Note: the PDK is modified. The flow below ran on IHP SG13G2 with a modified .lib file, in which the cells' delays, pin capacitances and power were randomly rescaled. The results are therefore not those of the original IHP SG13G2. The other PDK files (.lef, .gds, wire RC) are unchanged.

<file path="src/rtl/fp_result_pack_if.sv">
// -----------------------------------------------------------------------------
// fp_result_pack_if
//
// Purpose : Bundles the upstream operand handshake and the downstream result
//           handshake of the FP multiply/divide result packer.
//
// Modports:
//   master - the side that produces operands and consumes results (the
//            surrounding datapath, or a testbench).
//   slave  - the packer itself.
//
// Signals:
//   in_valid / in_ready           upstream valid/ready handshake
//   in_sign                       result sign (sA ^ sB)
//   in_e[EW-1:0]                  signed biased intermediate exponent
//   in_mant[MW-1:0]               unnormalized significand in [1,4)
//   in_nan / in_inf / in_zero     upstream-resolved special-case flags
//   out_valid / out_ready         downstream valid/ready handshake
//   out_result[31:0]              packed IEEE-754 single
//   out_ovf / out_unf             range exception of this result
//   out_inexact                   rounding discarded nonzero bits
// -----------------------------------------------------------------------------
interface fp_result_pack_if #(
  parameter int MW = 48,
  parameter int EW = 10
);

  logic          in_valid;
  logic          in_ready;
  logic          in_sign;
  logic [EW-1:0] in_e;
  logic [MW-1:0] in_mant;
  logic          in_nan;
  logic          in_inf;
  logic          in_zero;

  logic          out_valid;
  logic          out_ready;
  logic [31:0]   out_result;
  logic          out_ovf;
  logic          out_unf;
  logic          out_inexact;

  modport master (
    output in_valid, in_sign, in_e, in_mant, in_nan, in_inf, in_zero,
    output out_ready,
    input  in_ready,
    input  out_valid, out_result, out_ovf, out_unf, out_inexact
  );

  modport slave (
    input  in_valid, in_sign, in_e, in_mant, in_nan, in_inf, in_zero,
    input  out_ready,
    output in_ready,
    output out_valid, out_result, out_ovf, out_unf, out_inexact
  );

endinterface : fp_result_pack_if

</file>
<file path="src/rtl/fp_result_pack.sv">
// -----------------------------------------------------------------------------
// fp_result_pack
//
// Purpose : Back end of the FP multiply/divide datapath. Normalizes the raw
//           significand product/quotient, rounds to nearest-even, checks the
//           exponent range (flush-to-zero, no subnormals) and packs an
//           IEEE-754 single-precision result. Special cases from upstream
//           (NaN > Inf > Zero) override the arithmetic result.
//
//           Two register stages:
//             stage 1 - normalize: pick frac/guard/sticky, adjust exponent
//             stage 2 - round, range check, pack into the output register
//           Both stages advance together whenever the output register is
//           empty or being drained, giving 1 result/cycle and a 2-cycle
//           latency from an accepted input to out_valid.
//
// Parameters:
//   MW - significand width; value in [1,4), binary point between MW-2, MW-3
//   EW - intermediate exponent width, signed two's complement, biased
//
// Ports:
//   clk      rising-edge clock
//   arst     asynchronous active-high reset
//   en       global enable; when low every register holds and in_ready=0
//   bus      fp_result_pack_if.slave: upstream and downstream handshakes
//
// Optional feature (macro FLAGS_STICKY_EN):
//   flag_clr         clears the sticky flags (clear wins over set)
//   sticky_ovf       set by any completed output transfer flagged ovf
//   sticky_unf       set by any completed output transfer flagged unf
//   sticky_inexact   set by any completed output transfer flagged inexact
// -----------------------------------------------------------------------------
module fp_result_pack #(
  parameter int MW = 48,
  parameter int EW = 10
) (
  input  logic              clk,
  input  logic              arst,
  input  logic              en,
  fp_result_pack_if.slave   bus
`ifdef FLAGS_STICKY_EN
  ,
  input  logic              flag_clr,
  output logic              sticky_ovf,
  output logic              sticky_unf,
  output logic              sticky_inexact
`endif
);

  localparam int FW = 23;  // stored fraction width of a single

  // Exponent thresholds, held at the stage exponent width so the range
  // comparisons below stay signed.
  localparam logic signed [EW:0] E_MAX  = (EW+1)'(255);
  localparam logic signed [EW:0] E_ZERO = '0;
  localparam logic signed [EW:0] E_ONE  = (EW+1)'(1);

  localparam logic [31:0] QNAN = 32'h7FC0_0000;

  // ---------------------------------------------------------------------------
  // Handshake
  // ---------------------------------------------------------------------------
  logic out_valid_q, out_valid_d;
  logic adv;

  // The whole pipe moves as one; the output register is the only place a
  // stall can originate, so no per-stage ready chain is needed.
  assign adv          = en & (~out_valid_q | bus.out_ready);
  assign bus.in_ready = adv;

  // ---------------------------------------------------------------------------
  // Stage 1: normalize
  // ---------------------------------------------------------------------------
  logic                 n1_hi;
  logic [FW-1:0]        n1_frac;
  logic                 n1_g;
  logic                 n1_s;
  logic signed [EW:0]   n1_e_ext;
  logic signed [EW:0]   n1_e;

  assign n1_hi = bus.in_mant[MW-1];

  // NOTE: every signal written in an always_comb gets a value on every path
  // (here by assigning defaults first); a path that leaves one unassigned
  // makes synthesis infer a latch to remember the old value.
  always_comb begin
    n1_frac  = bus.in_mant[MW-3 -: FW];
    n1_g     = bus.in_mant[MW-26];
    n1_s     = |bus.in_mant[MW-27:0];
    n1_e_ext = {bus.in_e[EW-1], bus.in_e};
    n1_e     = n1_e_ext;
    if (n1_hi) begin
      // Significand in [2,4): shift the window up one bit and bump the
      // exponent. The bit that drops out of the window joins the sticky OR.
      n1_frac = bus.in_mant[MW-2 -: FW];
      n1_g    = bus.in_mant[MW-25];
      n1_s    = |bus.in_mant[MW-26:0];
      n1_e    = n1_e_ext + E_ONE;
    end
  end

  logic                 s1_valid_q, s1_valid_d;
  logic                 s1_sign_q,  s1_sign_d;
  logic [FW-1:0]        s1_frac_q,  s1_frac_d;
  logic                 s1_g_q,     s1_g_d;
  logic                 s1_s_q,     s1_s_d;
  logic signed [EW:0]   s1_e_q,     s1_e_d;
  logic                 s1_nan_q,   s1_nan_d;
  logic                 s1_inf_q,   s1_inf_d;
  logic                 s1_zero_q,  s1_zero_d;

  always_comb begin
    s1_valid_d = s1_valid_q;
    s1_sign_d  = s1_sign_q;
    s1_frac_d  = s1_frac_q;
    s1_g_d     = s1_g_q;
    s1_s_d     = s1_s_q;
    s1_e_d     = s1_e_q;
    s1_nan_d   = s1_nan_q;
    s1_inf_d   = s1_inf_q;
    s1_zero_d  = s1_zero_q;
    if (adv) begin
      s1_valid_d = bus.in_valid;
    end
    // Data only loads on a real transfer; a bubble leaves it stale, which is
    // harmless because the valid bit travels with it.
    if (adv && bus.in_valid) begin
      s1_sign_d = bus.in_sign;
      s1_frac_d = n1_frac;
      s1_g_d    = n1_g;
      s1_s_d    = n1_s;
      s1_e_d    = n1_e;
      s1_nan_d  = bus.in_nan;
      s1_inf_d  = bus.in_inf;
      s1_zero_d = bus.in_zero;
    end
  end

  // ---------------------------------------------------------------------------
  // Stage 2: round to nearest-even, range check, pack
  // ---------------------------------------------------------------------------
  logic                 r2_up;
  logic [FW+1:0]        r2_sig;
  logic [FW-1:0]        r2_frac;
  logic signed [EW:0]   r2_e;
  logic                 r2_inexact;
  logic [31:0]          r2_result;
  logic                 r2_ovf;
  logic                 r2_unf;
  logic                 r2_inx_out;

  always_comb begin
    r2_up      = s1_g_q & (s1_s_q | s1_frac_q[0]);
    r2_sig     = {2'b01, s1_frac_q} + {{(FW+1){1'b0}}, r2_up};
    r2_frac    = r2_sig[FW-1:0];
    r2_e       = s1_e_q;
    r2_inexact = s1_g_q | s1_s_q;
    if (r2_sig[FW+1]) begin
      // Rounding carried out of 1.111..1: the significand becomes 10.000..0,
      // i.e. 1.0 with the exponent one higher.
      r2_frac = '0;
      r2_e    = s1_e_q + E_ONE;
    end

    r2_result  = {s1_sign_q, r2_e[7:0], r2_frac};
    r2_ovf     = 1'b0;
    r2_unf     = 1'b0;
    r2_inx_out = r2_inexact;

    if (s1_nan_q) begin
      r2_result  = QNAN;
      r2_inx_out = 1'b0;
    end else if (s1_inf_q) begin
      r2_result  = {s1_sign_q, 8'hFF, {FW{1'b0}}};
      r2_inx_out = 1'b0;
    end else if (s1_zero_q) begin
      r2_result  = {s1_sign_q, 31'h0};
      r2_inx_out = 1'b0;
    end else if (r2_e >= E_MAX) begin
      r2_result  = {s1_sign_q, 8'hFF, {FW{1'b0}}};
      r2_ovf     = 1'b1;
      r2_inx_out = 1'b1;
    end else if (r2_e <= E_ZERO) begin
      // No subnormal support: anything below the normal range flushes.
      r2_result  = {s1_sign_q, 31'h0};
      r2_unf     = 1'b1;
      r2_inx_out = 1'b1;
    end
  end

  logic [31:0] out_result_q,  out_result_d;
  logic        out_ovf_q,     out_ovf_d;
  logic        out_unf_q,     out_unf_d;
  logic        out_inexact_q, out_inexact_d;

  always_comb begin
    out_valid_d   = out_valid_q;
    out_result_d  = out_result_q;
    out_ovf_d     = out_ovf_q;
    out_unf_d     = out_unf_q;
    out_inexact_d = out_inexact_q;
    if (adv) begin
      out_valid_d = s1_valid_q;
    end
    if (adv && s1_valid_q) begin
      out_result_d  = r2_result;
      out_ovf_d     = r2_ovf;
      out_unf_d     = r2_unf;
      out_inexact_d = r2_inx_out;
    end
  end

  // ---------------------------------------------------------------------------
  // Registers
  // ---------------------------------------------------------------------------
  // NOTE: state is updated with non-blocking assignments so every flop
  // samples its _d value from before the edge, independent of statement order.
  always_ff @(posedge clk or posedge arst) begin
    if (arst) begin
      s1_valid_q    <= 1'b0;
      out_valid_q   <= 1'b0;
      out_result_q  <= '0;
      out_ovf_q     <= 1'b0;
      out_unf_q     <= 1'b0;
      out_inexact_q <= 1'b0;
    end else begin
      s1_valid_q    <= s1_valid_d;
      out_valid_q   <= out_valid_d;
      out_result_q  <= out_result_d;
      out_ovf_q     <= out_ovf_d;
      out_unf_q     <= out_unf_d;
      out_inexact_q <= out_inexact_d;
    end
  end

  // NOTE: stage-1 data registers are deliberately left without reset; they
  // are only ever observed behind s1_valid_q, so resetting them buys nothing.
  always_ff @(posedge clk) begin
    s1_sign_q <= s1_sign_d;
    s1_frac_q <= s1_frac_d;
    s1_g_q    <= s1_g_d;
    s1_s_q    <= s1_s_d;
    s1_e_q    <= s1_e_d;
    s1_nan_q  <= s1_nan_d;
    s1_inf_q  <= s1_inf_d;
    s1_zero_q <= s1_zero_d;
  end

  assign bus.out_valid   = out_valid_q;
  assign bus.out_result  = out_result_q;
  assign bus.out_ovf     = out_ovf_q;
  assign bus.out_unf     = out_unf_q;
  assign bus.out_inexact = out_inexact_q;

`ifdef FLAGS_STICKY_EN
  // ---------------------------------------------------------------------------
  // Sticky exception flags
  // ---------------------------------------------------------------------------
  logic out_xfer;
  logic sticky_ovf_q, sticky_ovf_d;
  logic sticky_unf_q, sticky_unf_d;
  logic sticky_inx_q, sticky_inx_d;

  // Only results that actually leave the block count; a held result under
  // backpressure or en=0 must not set anything.
  assign out_xfer = en & out_valid_q & bus.out_ready;

  always_comb begin
    sticky_ovf_d = sticky_ovf_q | (out_xfer & out_ovf_q);
    sticky_unf_d = sticky_unf_q | (out_xfer & out_unf_q);
    sticky_inx_d = sticky_inx_q | (out_xfer & out_inexact_q);
    if (flag_clr) begin
      sticky_ovf_d = 1'b0;
      sticky_unf_d = 1'b0;
      sticky_inx_d = 1'b0;
    end
  end

  always_ff @(posedge clk or posedge arst) begin
    if (arst) begin
      sticky_ovf_q <= 1'b0;
      sticky_unf_q <= 1'b0;
      sticky_inx_q <= 1'b0;
    end else begin
      sticky_ovf_q <= sticky_ovf_d;
      sticky_unf_q <= sticky_unf_d;
      sticky_inx_q <= sticky_inx_d;
    end
  end

  assign sticky_ovf     = sticky_ovf_q;
  assign sticky_unf     = sticky_unf_q;
  assign sticky_inexact = sticky_inx_q;
`endif

endmodule : fp_result_pack

</file>
<file path="src/flat_wrapper.sv">
// flat-port wrapper written by rule: the top's interface ports become plain ports
module fp_result_pack_flat 
#(
  parameter int MW = 48,
  parameter int EW = 10
)
  (clk, arst, en, bus_in_valid, bus_in_sign, bus_in_e, bus_in_mant, bus_in_nan, bus_in_inf, bus_in_zero, bus_out_ready, bus_in_ready, bus_out_valid, bus_out_result, bus_out_ovf, bus_out_unf, bus_out_inexact);
  fp_result_pack_if #(.MW(MW), .EW(EW)) bus_i ();
  input  logic clk;
  input  logic arst;
  input  logic en;
  input wire logic [$bits(bus_i.in_valid)-1:0] bus_in_valid;
  input wire logic [$bits(bus_i.in_sign)-1:0] bus_in_sign;
  input wire logic [$bits(bus_i.in_e)-1:0] bus_in_e;
  input wire logic [$bits(bus_i.in_mant)-1:0] bus_in_mant;
  input wire logic [$bits(bus_i.in_nan)-1:0] bus_in_nan;
  input wire logic [$bits(bus_i.in_inf)-1:0] bus_in_inf;
  input wire logic [$bits(bus_i.in_zero)-1:0] bus_in_zero;
  input wire logic [$bits(bus_i.out_ready)-1:0] bus_out_ready;
  output wire logic [$bits(bus_i.in_ready)-1:0] bus_in_ready;
  output wire logic [$bits(bus_i.out_valid)-1:0] bus_out_valid;
  output wire logic [$bits(bus_i.out_result)-1:0] bus_out_result;
  output wire logic [$bits(bus_i.out_ovf)-1:0] bus_out_ovf;
  output wire logic [$bits(bus_i.out_unf)-1:0] bus_out_unf;
  output wire logic [$bits(bus_i.out_inexact)-1:0] bus_out_inexact;
  assign bus_i.in_valid = bus_in_valid;
  assign bus_i.in_sign = bus_in_sign;
  assign bus_i.in_e = bus_in_e;
  assign bus_i.in_mant = bus_in_mant;
  assign bus_i.in_nan = bus_in_nan;
  assign bus_i.in_inf = bus_in_inf;
  assign bus_i.in_zero = bus_in_zero;
  assign bus_i.out_ready = bus_out_ready;
  assign bus_in_ready = bus_i.in_ready;
  assign bus_out_valid = bus_i.out_valid;
  assign bus_out_result = bus_i.out_result;
  assign bus_out_ovf = bus_i.out_ovf;
  assign bus_out_unf = bus_i.out_unf;
  assign bus_out_inexact = bus_i.out_inexact;
  fp_result_pack #(.MW(MW), .EW(EW)) u_core (.clk(clk), .arst(arst), .en(en), .bus(bus_i));
endmodule
</file>
<file path="config.mk">
export PLATFORM = ihp-sg13g2
export DESIGN_NAME = fp_result_pack_flat
export DESIGN_NICKNAME = d
export VERILOG_FILES = /design/src/rtl/fp_result_pack_if.sv /design/src/rtl/fp_result_pack.sv /design/src/flat_wrapper.sv
export SDC_FILE = /design/constraint.sdc
export NUM_CORES = 1
export LEC_CHECK = 0
export BUFFER_PORTS_ARGS = -buffer_cell sg13g2_buf_1
export CORE_MARGIN = 20
export CORE_UTILIZATION = 50
export DETAILED_ROUTE_END_ITERATION = 7
export LIB_FILES = /design/modified/sg13g2_stdcell_typ_1p20V_25C.lib
export PLACE_DENSITY = 0.81
export SLEW_MARGIN = 20
export SYNTH_ARGS = -nofsm -noshare
export SYNTH_HDL_FRONTEND = slang
export SYNTH_SLANG_ARGS = --single-unit
</file>
<file path="constraint.sdc">
create_clock -name clk -period 1.7 [get_ports clk]
set_input_delay 0.17 -clock clk [delete_from_list [all_inputs] [get_ports clk]]
set_output_delay 0.17 -clock clk [all_outputs]
set_load 0.03 [all_outputs]
</file>
<file path="ihp-sg13g2_excerpts/config.mk">
# Excerpt of ihp-sg13g2/config.mk
# A value set with ?= is a default, which the design's own settings replace.
export DONT_USE_CELLS += \
sg13g2_lgcp_1 \
sg13g2_sighold \
sg13g2_slgcp_1 \
sg13g2_dfrbp_2
export IO_PLACER_V ?= Metal2
export IO_PLACER_H ?= Metal3
export MIN_ROUTING_LAYER    ?= Metal2
export MAX_ROUTING_LAYER    ?= Metal5
</file>
<file path="ihp-sg13g2_excerpts/tech.lef">
# Excerpt of ihp-sg13g2/lef/sg13g2_tech.lef
LAYER Metal1
  TYPE ROUTING ;
  DIRECTION HORIZONTAL ;
  PITCH 0.42 ;
  WIDTH 0.16 ;
END Metal1
LAYER Metal2
  TYPE ROUTING ;
  DIRECTION VERTICAL ;
  PITCH 0.48 ;
  WIDTH 0.20 ;
END Metal2
LAYER Metal3
  TYPE ROUTING ;
  DIRECTION HORIZONTAL ;
  PITCH 0.42 ;
  WIDTH 0.20 ;
END Metal3
LAYER Metal4
  TYPE ROUTING ;
  DIRECTION VERTICAL ;
  PITCH 0.48 ;
  WIDTH 0.20 ;
END Metal4
LAYER Metal5
  TYPE ROUTING ;
  DIRECTION HORIZONTAL ;
  PITCH 0.42 ;
  WIDTH 0.20 ;
END Metal5
# Excerpt of ihp-sg13g2/lef/sg13g2_stdcell.lef
SITE CoreSite
  CLASS CORE ;
  SIZE 0.48 BY 3.78 ;
END CoreSite
</file>
<file path="ihp-sg13g2_excerpts/setRC.tcl">
# Excerpt of ihp-sg13g2/setRC.tcl
# Resistance in kohm and capacitance in pF, per um of wire. Final timing uses extracted values instead.
set_layer_rc -layer Metal2 -resistance 2.53519E-03 -capacitance 1.69121E-04
set_layer_rc -layer Metal3 -resistance 1.54329E-03 -capacitance 1.82832E-04
set_layer_rc -layer Metal4 -resistance 6.31424E-04 -capacitance 1.66454E-04
set_layer_rc -layer Metal5 -resistance 6.84051E-04 -capacitance 8.57431E-05
set_wire_rc -signal -resistance 2.07259E-03 -capacitance 1.73072E-04
set_wire_rc -clock -resistance 2.48603E-03 -capacitance 1.44812E-04
</file>
<file path="ihp-sg13g2_excerpts/modified/cells.lib">
/* modified .lib: these are not the original PDK's values */
/* An excerpt, not the whole library; the values are the modified ones that the flow read. Cells:
   for some kinds of gate, the type with the most instances after synthesis of run 1. It also covers
   part of the worst setup path after layout of run 1. Some of that path's arcs have their delay
   table, with only the index points near the path's slews and loads. Where several tables fit an
   arc's edges, the slowest sets its delay; tables that set no delay on this path are left out.
   Further tables are examples, with their first few index points only. Other cells, attributes and
   tables are omitted. */
/* /design/modified/sg13g2_stdcell_typ_1p20V_25C.lib (modified) */
library (sg13g2_stdcell_typ_1p20V_25C) {
  delay_model : table_lookup;
  capacitive_load_unit (1,pf);
  leakage_power_unit : "1pW";
  time_unit : "1ns";
  voltage_unit : "1V";
  input_threshold_pct_fall : 50;
  input_threshold_pct_rise : 50;
  nom_voltage : 1.2;
  output_threshold_pct_fall : 50;
  output_threshold_pct_rise : 50;
  slew_lower_threshold_pct_fall : 20;
  slew_lower_threshold_pct_rise : 20;
  slew_upper_threshold_pct_fall : 80;
  slew_upper_threshold_pct_rise : 80;
  power_lut_template (POWER_7x7ds1) {
    variable_1 : input_transition_time;
    variable_2 : total_output_net_capacitance;
  }
  lu_table_template (TIMING_DELAY_7x7ds1) {
    variable_1 : input_net_transition;
    variable_2 : total_output_net_capacitance;
  }
  power_lut_template (passive_POWER_7x1ds1) {
    variable_1 : input_transition_time;
  }
  cell (sg13g2_a21oi_1) {
    area : 9.072;
    cell_leakage_power : 164.847;
    pin (Y) {
      direction : "output";
      function : "!((A1*A2)+B1)";
      max_capacitance : 0.3;
    }
    pin (A1) {
      direction : "input";
      capacitance : 0.00220016;
    }
    pin (A2) {
      direction : "input";
      capacitance : 0.00222613;
    }
    pin (B1) {
      direction : "input";
      capacitance : 0.00210115;
    }
  }
  cell (sg13g2_a221oi_1) {
    area : 14.5152;
    pin (Y) {
      direction : "output";
      function : "!((A1*A2)+(B1*B2)+C1)";
      max_capacitance : 0.3;
      timing () {
        related_pin : "B2";
        timing_sense : negative_unate;
        timing_type : combinational;
        when : "(A1 * !A2 * B1 * !C1)";
        cell_rise (TIMING_DELAY_7x7ds1) {
          index_1 ("0.0186, 0.0966");
          index_2 ("0.001, 0.0234, 0.039");
          values ( \
            "0.13739, 0.392832, 0.568516", \
            "0.174422, 0.432115, 0.608225" \
          );
        }
      }
    }
    pin (A1) {
      direction : "input";
      capacitance : 0.00216558;
    }
    pin (A2) {
      direction : "input";
      capacitance : 0.0021918;
    }
    pin (B1) {
      direction : "input";
      capacitance : 0.00213491;
    }
    pin (B2) {
      direction : "input";
      capacitance : 0.00220503;
    }
    pin (C1) {
      direction : "input";
      capacitance : 0.00208481;
    }
  }
  cell (sg13g2_and2_1) {
    area : 9.072;
    cell_leakage_power : 305.494;
    pin (X) {
      direction : "output";
      function : "(A*B)";
      max_capacitance : 0.3;
      timing () {
        related_pin : "A";
        timing_sense : positive_unate;
        timing_type : combinational;
        cell_rise (TIMING_DELAY_7x7ds1) {
          index_1 ("0.0186, 0.0966, 0.174");
          index_2 ("0.001, 0.0234");
          values ( \
            "0.0861867, 0.175607", \
            "0.128033, 0.218719", \
            "0.155494, 0.247254" \
          );
        }
      }
    }
    pin (A) {
      direction : "input";
      capacitance : 0.00205947;
    }
    pin (B) {
      direction : "input";
      capacitance : 0.00205426;
    }
  }
  cell (sg13g2_buf_1) {
    area : 7.2576;
    cell_leakage_power : 167.682;
    pin (X) {
      direction : "output";
      function : "A";
      max_capacitance : 0.3;
      timing () {
        related_pin : "A";
        timing_sense : positive_unate;
        timing_type : combinational;
        cell_rise (TIMING_DELAY_7x7ds1) {
          index_1 ("0.0186, 0.0966");
          index_2 ("0.001, 0.0234, 0.039");
          values ( \
            "0.0710723, 0.1649, 0.227214", \
            "0.118653, 0.213396, 0.275811" \
          );
        }
      }
    }
    pin (A) {
      direction : "input";
      capacitance : 0.00183335;
    }
  }
  cell (sg13g2_dfrbpq_1) {
    area : 48.9888;
    cell_leakage_power : 689.197;
    pin (Q) {
      direction : "output";
      function : "IQ";
      max_capacitance : 0.3;
      timing () {
        related_pin : "CLK";
        timing_sense : non_unate;
        timing_type : rising_edge;
        cell_rise (TIMING_DELAY_7x7ds1) {
          index_1 ("0.0186, 0.0966, 0.174");
          index_2 ("0.001, 0.0234");
          values ( \
            "0.165691, 0.234849", \
            "0.205516, 0.275284", \
            "0.232725, 0.302365" \
          );
        }
      }
    }
    pin (CLK) {
      direction : "input";
      capacitance : 0.00246502;
      internal_power () {
        rise_power (passive_POWER_7x1ds1) {
          index_1 ("0.0186, 0.0966");
          values ( \
            "0.0117096, 0.0113001" \
          );
        }
      }
    }
    pin (D) {
      direction : "input";
      capacitance : 0.00126346;
    }
    pin (RESET_B) {
      direction : "input";
      capacitance : 0.00452713;
    }
    ff (IQ,IQN) {
      clear : "RESET_B'";
      clocked_on : "CLK";
      next_state : "D";
    }
  }
  cell (sg13g2_inv_1) {
    area : 5.4432;
    cell_leakage_power : 114.666;
    pin (Y) {
      direction : "output";
      function : "!(A)";
      max_capacitance : 0.3;
      timing () {
        related_pin : "A";
        timing_sense : negative_unate;
        timing_type : combinational;
        cell_rise (TIMING_DELAY_7x7ds1) {
          index_1 ("0.0186, 0.0966");
          index_2 ("0.001, 0.0234");
          values ( \
            "0.0222099, 0.0916887", \
            "0.0430201, 0.137569" \
          );
        }
      }
    }
    pin (A) {
      direction : "input";
      capacitance : 0.00240866;
    }
  }
  cell (sg13g2_mux2_1) {
    area : 18.144;
    cell_leakage_power : 280.826;
    pin (X) {
      direction : "output";
      function : "(!S*A0)+(S*A1)";
      max_capacitance : 0.3;
      timing () {
        related_pin : "A0";
        timing_sense : positive_unate;
        timing_type : combinational;
        cell_rise (TIMING_DELAY_7x7ds1) {
          index_1 ("0.0186, 0.0966");
          index_2 ("0.001, 0.0234, 0.039");
          values ( \
            "0.0668757, 0.126655, 0.16423", \
            "0.0969375, 0.156998, 0.194655" \
          );
        }
      }
    }
    pin (A0) {
      direction : "input";
      capacitance : 0.00211322;
    }
    pin (A1) {
      direction : "input";
      capacitance : 0.0021923;
    }
    pin (S) {
      direction : "input";
      capacitance : 0.00383824;
    }
  }
  cell (sg13g2_nand2_1) {
    area : 7.2576;
    cell_leakage_power : 97.4947;
    pin (Y) {
      direction : "output";
      function : "!(A*B)";
      max_capacitance : 0.3;
      internal_power () {
        related_pin : "B";
        rise_power (POWER_7x7ds1) {
          index_1 ("0.0186, 0.0966, 0.174");
          index_2 ("0.001, 0.0234");
          values ( \
            "0.0020716, 0.00222829", \
            "0.00190959, 0.00208372", \
            "0.00203314, 0.00201823" \
          );
        }
      }
    }
    pin (A) {
      direction : "input";
      capacitance : 0.00271277;
    }
    pin (B) {
      direction : "input";
      capacitance : 0.00279943;
    }
  }
  cell (sg13g2_nand3_1) {
    area : 9.072;
    pin (Y) {
      direction : "output";
      function : "!(A*B*C)";
      max_capacitance : 0.3;
      timing () {
        related_pin : "C";
        timing_sense : negative_unate;
        timing_type : combinational;
        cell_fall (TIMING_DELAY_7x7ds1) {
          index_1 ("0.174, 0.3294, 0.6408");
          index_2 ("0.001, 0.0234");
          values ( \
            "0.081909, 0.20515", \
            "0.101064, 0.242252", \
            "0.126058, 0.303703" \
          );
        }
      }
    }
    pin (A) {
      direction : "input";
      capacitance : 0.00270698;
    }
    pin (B) {
      direction : "input";
      capacitance : 0.00282892;
    }
    pin (C) {
      direction : "input";
      capacitance : 0.00280042;
    }
  }
  cell (sg13g2_nor2b_1) {
    area : 9.072;
    cell_leakage_power : 295.686;
    pin (Y) {
      direction : "output";
      function : "!(A+!B_N)";
      max_capacitance : 0.3;
    }
    pin (A) {
      direction : "input";
      capacitance : 0.00207567;
    }
    pin (B_N) {
      direction : "input";
      capacitance : 0.00160881;
    }
  }
  cell (sg13g2_nor4_2) {
    area : 21.7728;
    pin (Y) {
      direction : "output";
      function : "!(A+B+C+D)";
      max_capacitance : 0.6;
      timing () {
        related_pin : "C";
        timing_sense : negative_unate;
        timing_type : combinational;
        cell_rise (TIMING_DELAY_7x7ds1) {
          index_1 ("0.0186, 0.0966, 0.174");
          index_2 ("0.001, 0.0468");
          values ( \
            "0.102468, 0.410487", \
            "0.128985, 0.439744", \
            "0.14681, 0.466947" \
          );
        }
      }
    }
    pin (A) {
      direction : "input";
      capacitance : 0.0040888;
    }
    pin (B) {
      direction : "input";
      capacitance : 0.00405918;
    }
    pin (C) {
      direction : "input";
      capacitance : 0.00402716;
    }
    pin (D) {
      direction : "input";
      capacitance : 0.00392912;
    }
  }
  cell (sg13g2_o21ai_1) {
    area : 9.072;
    cell_leakage_power : 283.674;
    pin (Y) {
      direction : "output";
      function : "!((A1+A2)*B1)";
      max_capacitance : 0.3;
      timing () {
        related_pin : "A1";
        timing_sense : negative_unate;
        timing_type : combinational;
        cell_rise (TIMING_DELAY_7x7ds1) {
          index_1 ("0.0186, 0.0966");
          index_2 ("0.001, 0.0234, 0.039");
          values ( \
            "0.0681783, 0.2281, 0.337604", \
            "0.0972553, 0.261153, 0.370945" \
          );
        }
      }
      internal_power () {
        related_pin : "B1";
        rise_power (POWER_7x7ds1) {
          index_1 ("0.0186, 0.0966, 0.174");
          index_2 ("0.001, 0.0234, 0.039");
          values ( \
            "0.00138091, 0.00179967, 0.00179346", \
            "0.00125586, 0.00160722, 0.00163899", \
            "0.00137676, 0.00148926, 0.00160045" \
          );
        }
      }
    }
    pin (A1) {
      direction : "input";
      capacitance : 0.00279839;
    }
    pin (A2) {
      direction : "input";
      capacitance : 0.0027727;
    }
    pin (B1) {
      direction : "input";
      capacitance : 0.00266399;
    }
  }
  cell (sg13g2_or2_1) {
    area : 9.072;
    cell_leakage_power : 286.089;
    pin (X) {
      direction : "output";
      function : "(A+B)";
      max_capacitance : 0.3;
    }
    pin (A) {
      direction : "input";
      capacitance : 0.00180219;
    }
    pin (B) {
      direction : "input";
      capacitance : 0.0016769;
    }
  }
  cell (sg13g2_or4_1) {
    area : 14.5152;
    pin (X) {
      direction : "output";
      function : "(A+B+C+D)";
      max_capacitance : 0.3;
      timing () {
        related_pin : "B";
        timing_sense : positive_unate;
        timing_type : combinational;
        cell_fall (TIMING_DELAY_7x7ds1) {
          index_1 ("0.174, 0.3294");
          index_2 ("0.001, 0.0234, 0.039");
          values ( \
            "0.31189, 0.432039, 0.489104", \
            "0.35399, 0.478174, 0.536126" \
          );
        }
      }
    }
    pin (A) {
      direction : "input";
      capacitance : 0.00188913;
    }
    pin (B) {
      direction : "input";
      capacitance : 0.00182292;
    }
    pin (C) {
      direction : "input";
      capacitance : 0.001799;
    }
    pin (D) {
      direction : "input";
      capacitance : 0.00173907;
    }
  }
  cell (sg13g2_tiehi) {
    area : 7.2576;
    cell_leakage_power : 84.1958;
    pin (L_HI) {
      direction : "output";
      function : "1";
    }
  }
  cell (sg13g2_xor2_1) {
    area : 14.5152;
    cell_leakage_power : 354.849;
    pin (X) {
      direction : "output";
      function : "(A^B)";
      max_capacitance : 0.3;
      timing () {
        related_pin : "B";
        timing_sense : positive_unate;
        timing_type : combinational;
        when : "!A";
        cell_fall (TIMING_DELAY_7x7ds1) {
          index_1 ("0.0186, 0.0966, 0.174");
          index_2 ("0.001, 0.0234");
          values ( \
            "0.106063, 0.185858", \
            "0.146953, 0.22864", \
            "0.174797, 0.258539" \
          );
        }
      }
    }
    pin (A) {
      direction : "input";
      capacitance : 0.00499838;
    }
    pin (B) {
      direction : "input";
      capacitance : 0.00446798;
    }
  }
}
</file>
(results with the modified .lib)
# The excerpt's cells in the synthesized netlist of run 1
# synth_cells_by_type
cell_type,count,area_um2
nand2_1,79,573.4
dfrbpq_1,77,3772.1
o21ai_1,61,553.4
a21oi_1,31,281.2
xor2_1,27,391.9
buf_1,27,196.0
nor2b_1,23,208.7
inv_1,17,92.5
nand3_1,12,108.9
mux2_1,10,181.4
a221oi_1,8,116.1
and2_1,6,54.4
or2_1,4,36.3
nor4_2,3,65.3
or4_1,2,29.0
tiehi,1,7.3
other types (15),93,1186.6
total,481,7854.5

# Slew, load and delay along the final worst setup path of run 1
# With extracted wires. A load is pins plus wire; the timer also models wire resistance, so a delay can differ from the table's value at that load.
# layout_path_start
path_type,reg-to-reg
launch_clock_arrival_ns,0.4643
# layout_arcs
cell_type,arc,edges,input_wire_delay_ns,input_slew_ns,load_pF,arc_delay_ns,out_arrival_ns
dfrbpq_1,CLK -> Q,rise -> rise,0.0000,0.0476,0.0220,0.2453,0.7096
nand4_1,B -> Y,rise -> fall,0.0004,0.1021,0.0176,0.1930,0.9030
or4_1,B -> X,fall -> fall,0.0001,0.1826,0.0102,0.3638,1.2670
nor4_2,C -> Y,fall -> rise,0.0001,0.0891,0.0142,0.2160,1.4831
nand3_1,C -> Y,rise -> fall,0.0002,0.2015,0.0109,0.1410,1.6243
xor2_1,B -> X,fall -> fall,0.0002,0.1124,0.0041,0.1640,1.7885
a221oi_1,B2 -> Y,fall -> rise,0.0000,0.0783,0.0037,0.1970,1.9855
# layout_path_end
t_arrival_ns,1.9855
t_required_ns,2.0104
slack_ns,0.0248

(results with the modified .lib)
==> results.cfg, run 1 <==
[outcome]
failed_checks = max-fanout violations
status = finished, violations left

[clock_tree]
cts_buffer_depth = 2
cts-htree-levels = 4
cts_tree = built
cts-root-buf = buf_4
clock_sinks = 77
cts_buffers = 17
path_clk_slew_ns = 0.05
clk_latency_ns = 0.47

[timing]
hold_violations = 0
period_minus_slack_ns = 1.675
maxClockFrequency_ghz = 0.5970
relSlewSlack = 0.8865
setup_viol = 0
tightest_slew_ns = 0.2846
grt_setup_unrepaired = true
skew_ns = 0.01213
fanout_violations = 1
whs_ns = 0.009902
finalMaxSlewViolations = 0
timing.final.crit_share = 0.9854

[power]
p_total_mw = 5.279
power.leakage_nw = 581.6
powerDensity_nw_per_um2 = 541.5
vdd_drop_max_v = 0.01534

[place]
placed_cells = 621
place_congestion = 0.5997
io_buffers = 103
placed_area_um2 = 8647
hpwl_um = 12870

[die]
taps = 0
ios = 104
core_um2 = 15100
start_util = 0.5203
die_x_um = 165.3
die_h_um = 165.3
num_rows = 32
die_area_um2 = 27340

[synth]
ys_top_cells_by_area = dfrbpq_1 48%, nand2_1 7.3%, o21ai_1 7.0%
yosysSeqAreaShare = 0.4802
syn_area_um2 = 7855
ys_ff_latch = 77
syn_area_per_cell_um2 = 16.33
syn_inst = 481
synthDistinctLibCells = 31
synth_top_area_frac = 0.4802
yosys_warnings = 1
synth_top_area_cell = dfrbpq_1

[critical_path]
end_kind = flip-flop
crit_buf_inv = 0
path_delay_family = simple AND/OR/NAND/NOR gates
worst_setup_path_start_kind = flip-flop
critPathMaxFanout = 5
worstSetupPathType = reg2reg
required_ns = 2.01
crit_slowest_cell = or4_1
path_cells = nand4_1 > or4_1 > nor4_2 > nand3_1 > xor2_1 > a221oi_1
critPathMaxStageDelay_ns = 0.36
arrival_ns = 1.99

[routing]
drtIter0Drc = 214
drt_pass1_iterations = 4
ant_nets = 0
wl_metal3_um = 7189
avgRoutedWirePerCell_um = 24.43
drt-metal2-wl_um = 8865
totalWireLength_um = 16690
drcViolationCount = 0
dr_wl_metal4_um = 633
drt-vias-per-instance = 5.845
vias = 3992

[global_route]
grt_max_degree = 17
antenna_found_initial = 0
grt_pass1_wl_um = 25800
grt_pass1_vias = 4120
grt_use_total = 0.08365
grt-ovfl-total = 0

[layout]
fill_cells = 772
nets = 749
insertedDiodeCount = 0
stdcell_area_um2 = 9749
fin_util = 0.6458
area_delta_synth_final_pct = 24.12
largest_register_ffs = 32
mostFrequentLayoutCells = 148 x buf_1, 79 x nand2_1, 77 x dfrbpq_1
finalNonFillerCells = 683
layout-drive-gt1-share = 0.04685
final_common_cell = buf_1

[worst_hold_path]
hold_class = in2reg

[flow_run]
cap_viol_max_count = 0
==> routing by layer <==
| layer | vias to the layer above | part of all wire | GRT usage |
|---|---|---|---|
| Metal5 | - | 0 | 0 |
| Metal4 | 0 | 0.038 | 0.001851 |
| Metal3 | 116 | 0.43 | 0.1261 |
| Metal2 | 1811 | 0.53 | 0.2172 |
| Metal1 | 2065 | - | - |
==> synthesized netlist by cell type, drive strengths merged <==
cell type / n
nor2b: 23
and3: 2
a21o: 3
nand3b: 1
or2: 4
dfrbpq: 77
nor2: 13
nor4: 12
nand2b: 3
a21oi: 31
xor2: 27
nand3: 12
o21ai: 61
buf: 46
xnor2: 13
and4: 5
a221oi: 8
nor3: 6
mux2: 10
or4: 2
nand4: 17
tiehi: 1
inv: 17
nand2: 81
and2: 6
==> final timing paths <==
check	startpoint	to	slack [ns]	depth (start not counted)
worst min register to register	u_core.bus.out_result[21]	u_core.bus.out_result[21]	0.29	2
worst max-delay path	u_core.s1_frac_q[14]	u_core.bus.out_result[28]	0.02	6
worst min-delay path	bus_in_mant[37]	u_core.s1_frac_q[13]	0.01	3
max in group asynchronous	arst	u_core.bus.out_result[9]	1.24	3
min in group asynchronous	arst	u_core.bus.out_result[21]	0.07	2
worst max register to register	u_core.s1_frac_q[14]	u_core.bus.out_result[28]	0.02	6
==> per-stage QoR <==
step / worst slack [ns] / setup TNS (ns)
floorplan: 0.1554 / 0
global placement: 0.1279 / 0
detailed placement: 0.03614 / 0
CTS: 0.01225 / 0
global route: -0.01723 / -0.02261
finish: 0.02485 / 0
==> logic make-up (layout without fill, tap and decap cells) <==
| group | after synthesis | count (layout) | synth area share |
|---|---|---|---|
| mux | 10 | 10 | 0.02310 |
| buf+inv | 63 | 226 | 0.08316 |
| other cells | 1 | 40 | 0.0009240 |
| compound gates | 103 | 103 | 0.1259 |
| simple gates | 187 | 187 | 0.2128 |
| flops | 77 | 77 | 0.4802 |
| xor+xnor | 40 | 40 | 0.07392 |
==> power by group <==
part	switching [mW]	internal [mW]	total (mW)
clock	0.408	0.785	1.19
sequential	0.179	3.06	3.24
combinational	0.506	0.342	0.848
==> area by class of cell <==
cell class | count | area, µm² | area share
tie | 40 | 290.3 | 0.02978
sequential | 77 | 3772 | 0.3869
clock inverter | 3 | 16.33 | 0.001675
clock buffer | 17 | 391.9 | 0.04020
timing repair buffer | 189 | 1722 | 0.1766
multi-input combinational | 340 | 3464 | 0.3553
inverter | 17 | 92.53 | 0.009492
==> timing repair <==
item,4_1_cts,5_1_grt
hold buffers,38,0
endpoints found under the hold margin,23,0
setup buffers,0,4
resized for setup,0,6
endpoints found under the setup margin,0,18
==> tightest hold or removal path: stages <==
cell and delay [ns]:
buf_1 0.08, a21oi_1 0.13, o21ai_1 0.06
(Power assumes the default switching activity.)
==> run 2: changes to the inputs <==
==> constraint.sdc (replaced) <==
create_clock -name clk -period 1.6 [get_ports clk]
set_input_delay 0.16 -clock clk [delete_from_list [all_inputs] [get_ports clk]]
set_output_delay 0.16 -clock clk [all_outputs]
set_load 0.03 [all_outputs]
(results with the modified .lib)
==> results.cfg, run 2 (synthesized netlist as in run 1, its figures left out) <==
[outcome]
status = finished, violations left
failed_checks = max-fanout violations, negative setup slack

[timing]
setup_viol = 8
timing.final.crit_share = 1.054
setup_slack_ns = -0.08700
grt_setup_unrepaired = true
whs_ns = 0.007655
finalMaxSlewViolations = 0
tns_ns = -0.2221
skew_ns = 0.004781
maxClockFrequency_ghz = 0.5928
hold_violations = 0
period_minus_slack_ns = 1.687
fanout_violations = 1
relSlewSlack = 0.8804
tightest_slew_ns = 0.2998

[place]
preCtsSetupSlack_ns = -0.01772
hpwl_um = 13200
io_buffers = 103
place_congestion = 0.5980
placed_area_um2 = 8773

[die]
num_rows = 32
die_x_um = 165.3
taps = 0
die_area_um2 = 27340
die_h_um = 165.3
start_util = 0.5203
core_um2 = 15100
ios = 104

[layout]
insertedDiodeCount = 0
largest_register_ffs = 32
multi_input_area_um2 = 3473
layout-drive-gt1-share = 0.06077
ff_latch_area_um2 = 3787
final_common_cell = buf_1
fill_cells = 699
stdcell_area_um2 = 10170
area_delta_synth_final_pct = 29.50
nets = 790
mostFrequentLayoutCells = 177 x buf_1, 78 x nand2_1, 69 x dfrbpq_1

[clock_tree]
cts_buffer_depth = 2
path_clk_slew_ns = 0.05
cts-htree-levels = 4
cts_tree = built
cts-root-buf = buf_4
cts_buffers = 17
clock_sinks = 77
clk_latency_ns = 0.46

[critical_path]
end_kind = flip-flop
crit_buf_inv = 1
crit_slowest_cell = a221oi_1
path_cells = nand3_1 > buf_1 > nor4_2 > a21oi_2 > o21ai_1 > o21ai_1 > a221oi_1
worst_setup_path_start_kind = flip-flop
crit_top_cell = o21ai_1
arrival_ns = 1.98
worstSetupPathType = reg2reg
path_delay_family = compound AO/OA/AOI/OAI gates
critPathMaxStageDelay_ns = 0.25
critPathMaxFanout = 6
required_ns = 1.89

[power]
power.leakage_nw = 563.3
powerDensity_nw_per_um2 = 561.5
p_total_mw = 5.711
vdd_drop_max_v = 0.009544

[routing]
totalWireLength_um = 17600
drtIter0Drc = 350
ant_nets = 0
drt-vias-per-instance = 5.849
drt_pass1_iterations = 5
avgRoutedWirePerCell_um = 24.31
drcViolationCount = 0
vias = 4235

[global_route]
grt_max_degree = 17
grt-ovfl-total = 0
grt_pass1_vias = 4035
antenna_found_initial = 0
grt_pass1_wl_um = 26370
grt_use_total = 0.08524

[flow_run]
cap_viol_max_count = 0

[worst_hold_path]
hold_class = in2reg
[run 2: through the flow]
step,instances,utilization
after global placement,638,0.5811
final,724,0.6738
after CTS,707,0.6595
after floorplan,520,-
after detailed placement,638,0.5811
after global routing,724,0.6738
[run 2: path summary, 6_finish.rpt]
path | start | to | slack, ns | cells after the start
setup reg to reg | u_core.s1_frac_q[8] | u_core.bus.out_result[26] | -0.09 | 7
min in group asynchronous | arst | u_core.bus.out_result[18] | 0.04 | 2
max in group asynchronous | arst | u_core.bus.out_result[11] | 1.06 | 4
hold / removal | bus_in_mant[40] | u_core.s1_frac_q[16] | 0.008 | 3
setup / recovery | u_core.s1_frac_q[8] | u_core.bus.out_result[26] | -0.09 | 7
hold reg to reg | u_core.bus.out_result[4] | u_core.bus.out_result[4] | 0.29 | 2
[run 2: report_power, final]
| part | internal, mW | switching [mW] | total (mW) |
|---|---|---|---|
| clock | 0.833 | 0.445 | 1.28 |
| sequential | 3.26 | 0.169 | 3.43 |
| combinational | 0.410 | 0.595 | 1.00 |
| total | 4.50 | 1.21 | 5.71 |
[run 2: layer usage]
metal / track usage / routed length (µm) / part of all wire
Metal4: 0.001851 / 966 / 0.055
Metal3: 0.1271 / 7285 / 0.41
Metal2: 0.2231 / 9309 / 0.53
Metal5: 0 / 42 / 0.0024
[run 2: worst register-to-register path, delay by kind of cell (launching register included)]
kind,cells,stage delay [ns]
compound gates,4,0.77
buf+inv,1,0.18
flops,1,0.20
simple gates,2,0.37
[run 2: area by class of cell]
type | instances | area share
clock inverters | 3 | 0.001605
tie cells | 40 | 0.02854
multi-input cells | 340 | 0.3414
clock buffers | 17 | 0.03853
repair buffers | 230 | 0.2085
flip-flops and latches | 77 | 0.3723
inverters | 17 | 0.009097
[run 2: repair_timing]
item                                   in CTS  in global routing
endpoints found under the hold margin      27                  1
hold buffers                               46                  1
gates resized for setup                     1                 19
pin swaps                                   1                 20
setup buffers                               3                 16
setup endpoints to repair                   3                 25
==> run 3: changes to the inputs <==
--- a/config.mk
+++ b/config.mk
@@ -8,6 +8,7 @@
 export BUFFER_PORTS_ARGS = -buffer_cell sg13g2_buf_1
 export CORE_MARGIN = 20
 export CORE_UTILIZATION = 50
+export CTS_BUF_LIST = sg13g2_buf_16
 export DETAILED_ROUTE_END_ITERATION = 7
 export LIB_FILES = /design/modified/sg13g2_stdcell_typ_1p20V_25C.lib
 export PLACE_DENSITY = 0.81
(results with the modified .lib)
==> results.cfg, run 3 (synthesized netlist as in run 1, its figures left out) <==
[critical_path]
critPathMaxFanout = 6
reg2regPathDepth = 7
end_kind = flip-flop
worst_setup_path_start_kind = flip-flop
required_ns = 1.72
path_cells = nand4_1 > buf_2 > nor4_2 > a21oi_2 > o21ai_1 > o21ai_1 > a221oi_1
crit_top_cell = o21ai_1
worstSetupPathType = reg2reg
crit_slowest_cell = a221oi_1
arrival_ns = 1.77
critPathMaxStageDelay_ns = 0.27

[die]
die_h_um = 165.3
num_rows = 32
taps = 0
ios = 104
die_x_um = 165.3
die_area_um2 = 27340
core_um2 = 15100
start_util = 0.5203

[routing]
drcViolationCount = 0
vias = 4015
totalWireLength_um = 16760
drt_pass1_iterations = 5
drt-vias-per-instance = 5.896
ant_nets = 0
drtIter0Drc = 261
avgRoutedWirePerCell_um = 24.61

[timing]
hold_violations = 0
finalMaxSlewViolations = 0
maxClockFrequency_ghz = 0.6044
period_minus_slack_ns = 1.655
setup_viol = 3
timing.final.crit_share = 1.034
relSlewSlack = 0.8811
skew_ns = 0.01058
grt_setup_unrepaired = true
tns_ns = -0.08646
fanout_violations = 1
tightest_slew_ns = 0.2981
whs_ns = 0.06308
setup_slack_ns = -0.05454

[power]
p_total_mw = 6.574
vdd_drop_max_v = 0.01745
powerDensity_nw_per_um2 = 670.5
power.leakage_nw = 588.1

[global_route]
antenna_found_initial = 0
grt_use_total = 0.08203
grt_pass1_vias = 3790
grt-ovfl-total = 0
grt_max_degree = 17
grt_pass1_wl_um = 25030

[layout]
fin_util = 0.6494
nets = 747
stdcell_area_um2 = 9803
final_common_cell = buf_1
largest_register_ffs = 32
mostFrequentLayoutCells = 178 x buf_1, 79 x nand2_1, 71 x dfrbpq_1
layout-drive-gt1-share = 0.06167
area_delta_synth_final_pct = 24.81
insertedDiodeCount = 0

[clock_tree]
cts_buffer_depth = 2
cts_buffers = 17
path_clk_slew_ns = 0.04
cts-root-buf = buf_16
clk_latency_ns = 0.30
cts_tree = built
clock_sinks = 77
cts-htree-levels = 4

[outcome]
status = finished, violations left
failed_checks = max-fanout violations, negative setup slack

[place]
placed_area_um2 = 8773
hpwl_um = 13200
io_buffers = 103
place_congestion = 0.5980

[worst_hold_path]
hold_class = in2reg
hold_path_depth = 2

[flow_run]
cap_viol_max_count = 0
-- run 3: metal layers --
metal / GRT usage / wire, µm
Metal2: 0.2115 / 8735
Metal3: 0.1248 / 7203
Metal4: 0.001851 / 768
Metal5: 0 / 53
-- run 3: layout make-up --
| class | count | area, µm² |
|---|---|---|
| Timing Repair Buffer | 187 | 1403 |
| Clock inverter | 3 | 16.33 |
| Fill cell | 728 | 5293 |
| Tie cell | 40 | 290.3 |
| Inverter | 17 | 92.53 |
| Multi-Input combinational cell | 340 | 3447 |
| Sequential cell | 77 | 3783 |
| Clock buffer | 17 | 771.1 |
-- run 3: path summary, 6_finish.rpt --
path | to | slack (ns) | from
worst min-delay path | u_core.s1_inf_q | 0.06 | bus_in_inf
max in group asynchronous | u_core.bus.out_result[11] | 0.90 | arst
worst min register to register | u_core.bus.out_result[4] | 0.28 | u_core.bus.out_result[4]
min in group asynchronous | u_core.bus.out_result[18] | 0.21 | arst
worst max-delay path | u_core.bus.out_result[26] | -0.05 | u_core.s1_frac_q[16]
worst max register to register | u_core.bus.out_result[26] | -0.05 | u_core.s1_frac_q[16]
-- run 3: what timing repair did --
item,CTS,global route
setup buffers,0,23
endpoints found under the setup margin,6,24
pin swaps,1,15
hold buffers,0,0
gates resized for setup,4,13
-- run 3: where the power goes --
part	switching [mW]	internal, mW
sequential	0.171	3.27
combinational	0.584	0.345
clock	0.536	1.67
-- run 3: through the flow --
| stage | setup slack (ns) | instances |
|---|---|---|
| after floorplan | 0.05541 | 520 |
| after global placement | 0.09568 | 638 |
| after detailed placement | -0.01772 | 638 |
| after CTS | 0.0006412 | 658 |
| after global routing | -0.1260 | 681 |
| final | -0.05454 | 681 |
-- run 3: worst max-delay path, delay by kind of cell, from the launching register on --
family	cells	cell delay, ns
simple gates	2	0.30
compound gates	4	0.78
flops	1	0.22
buf+inv	1	0.19
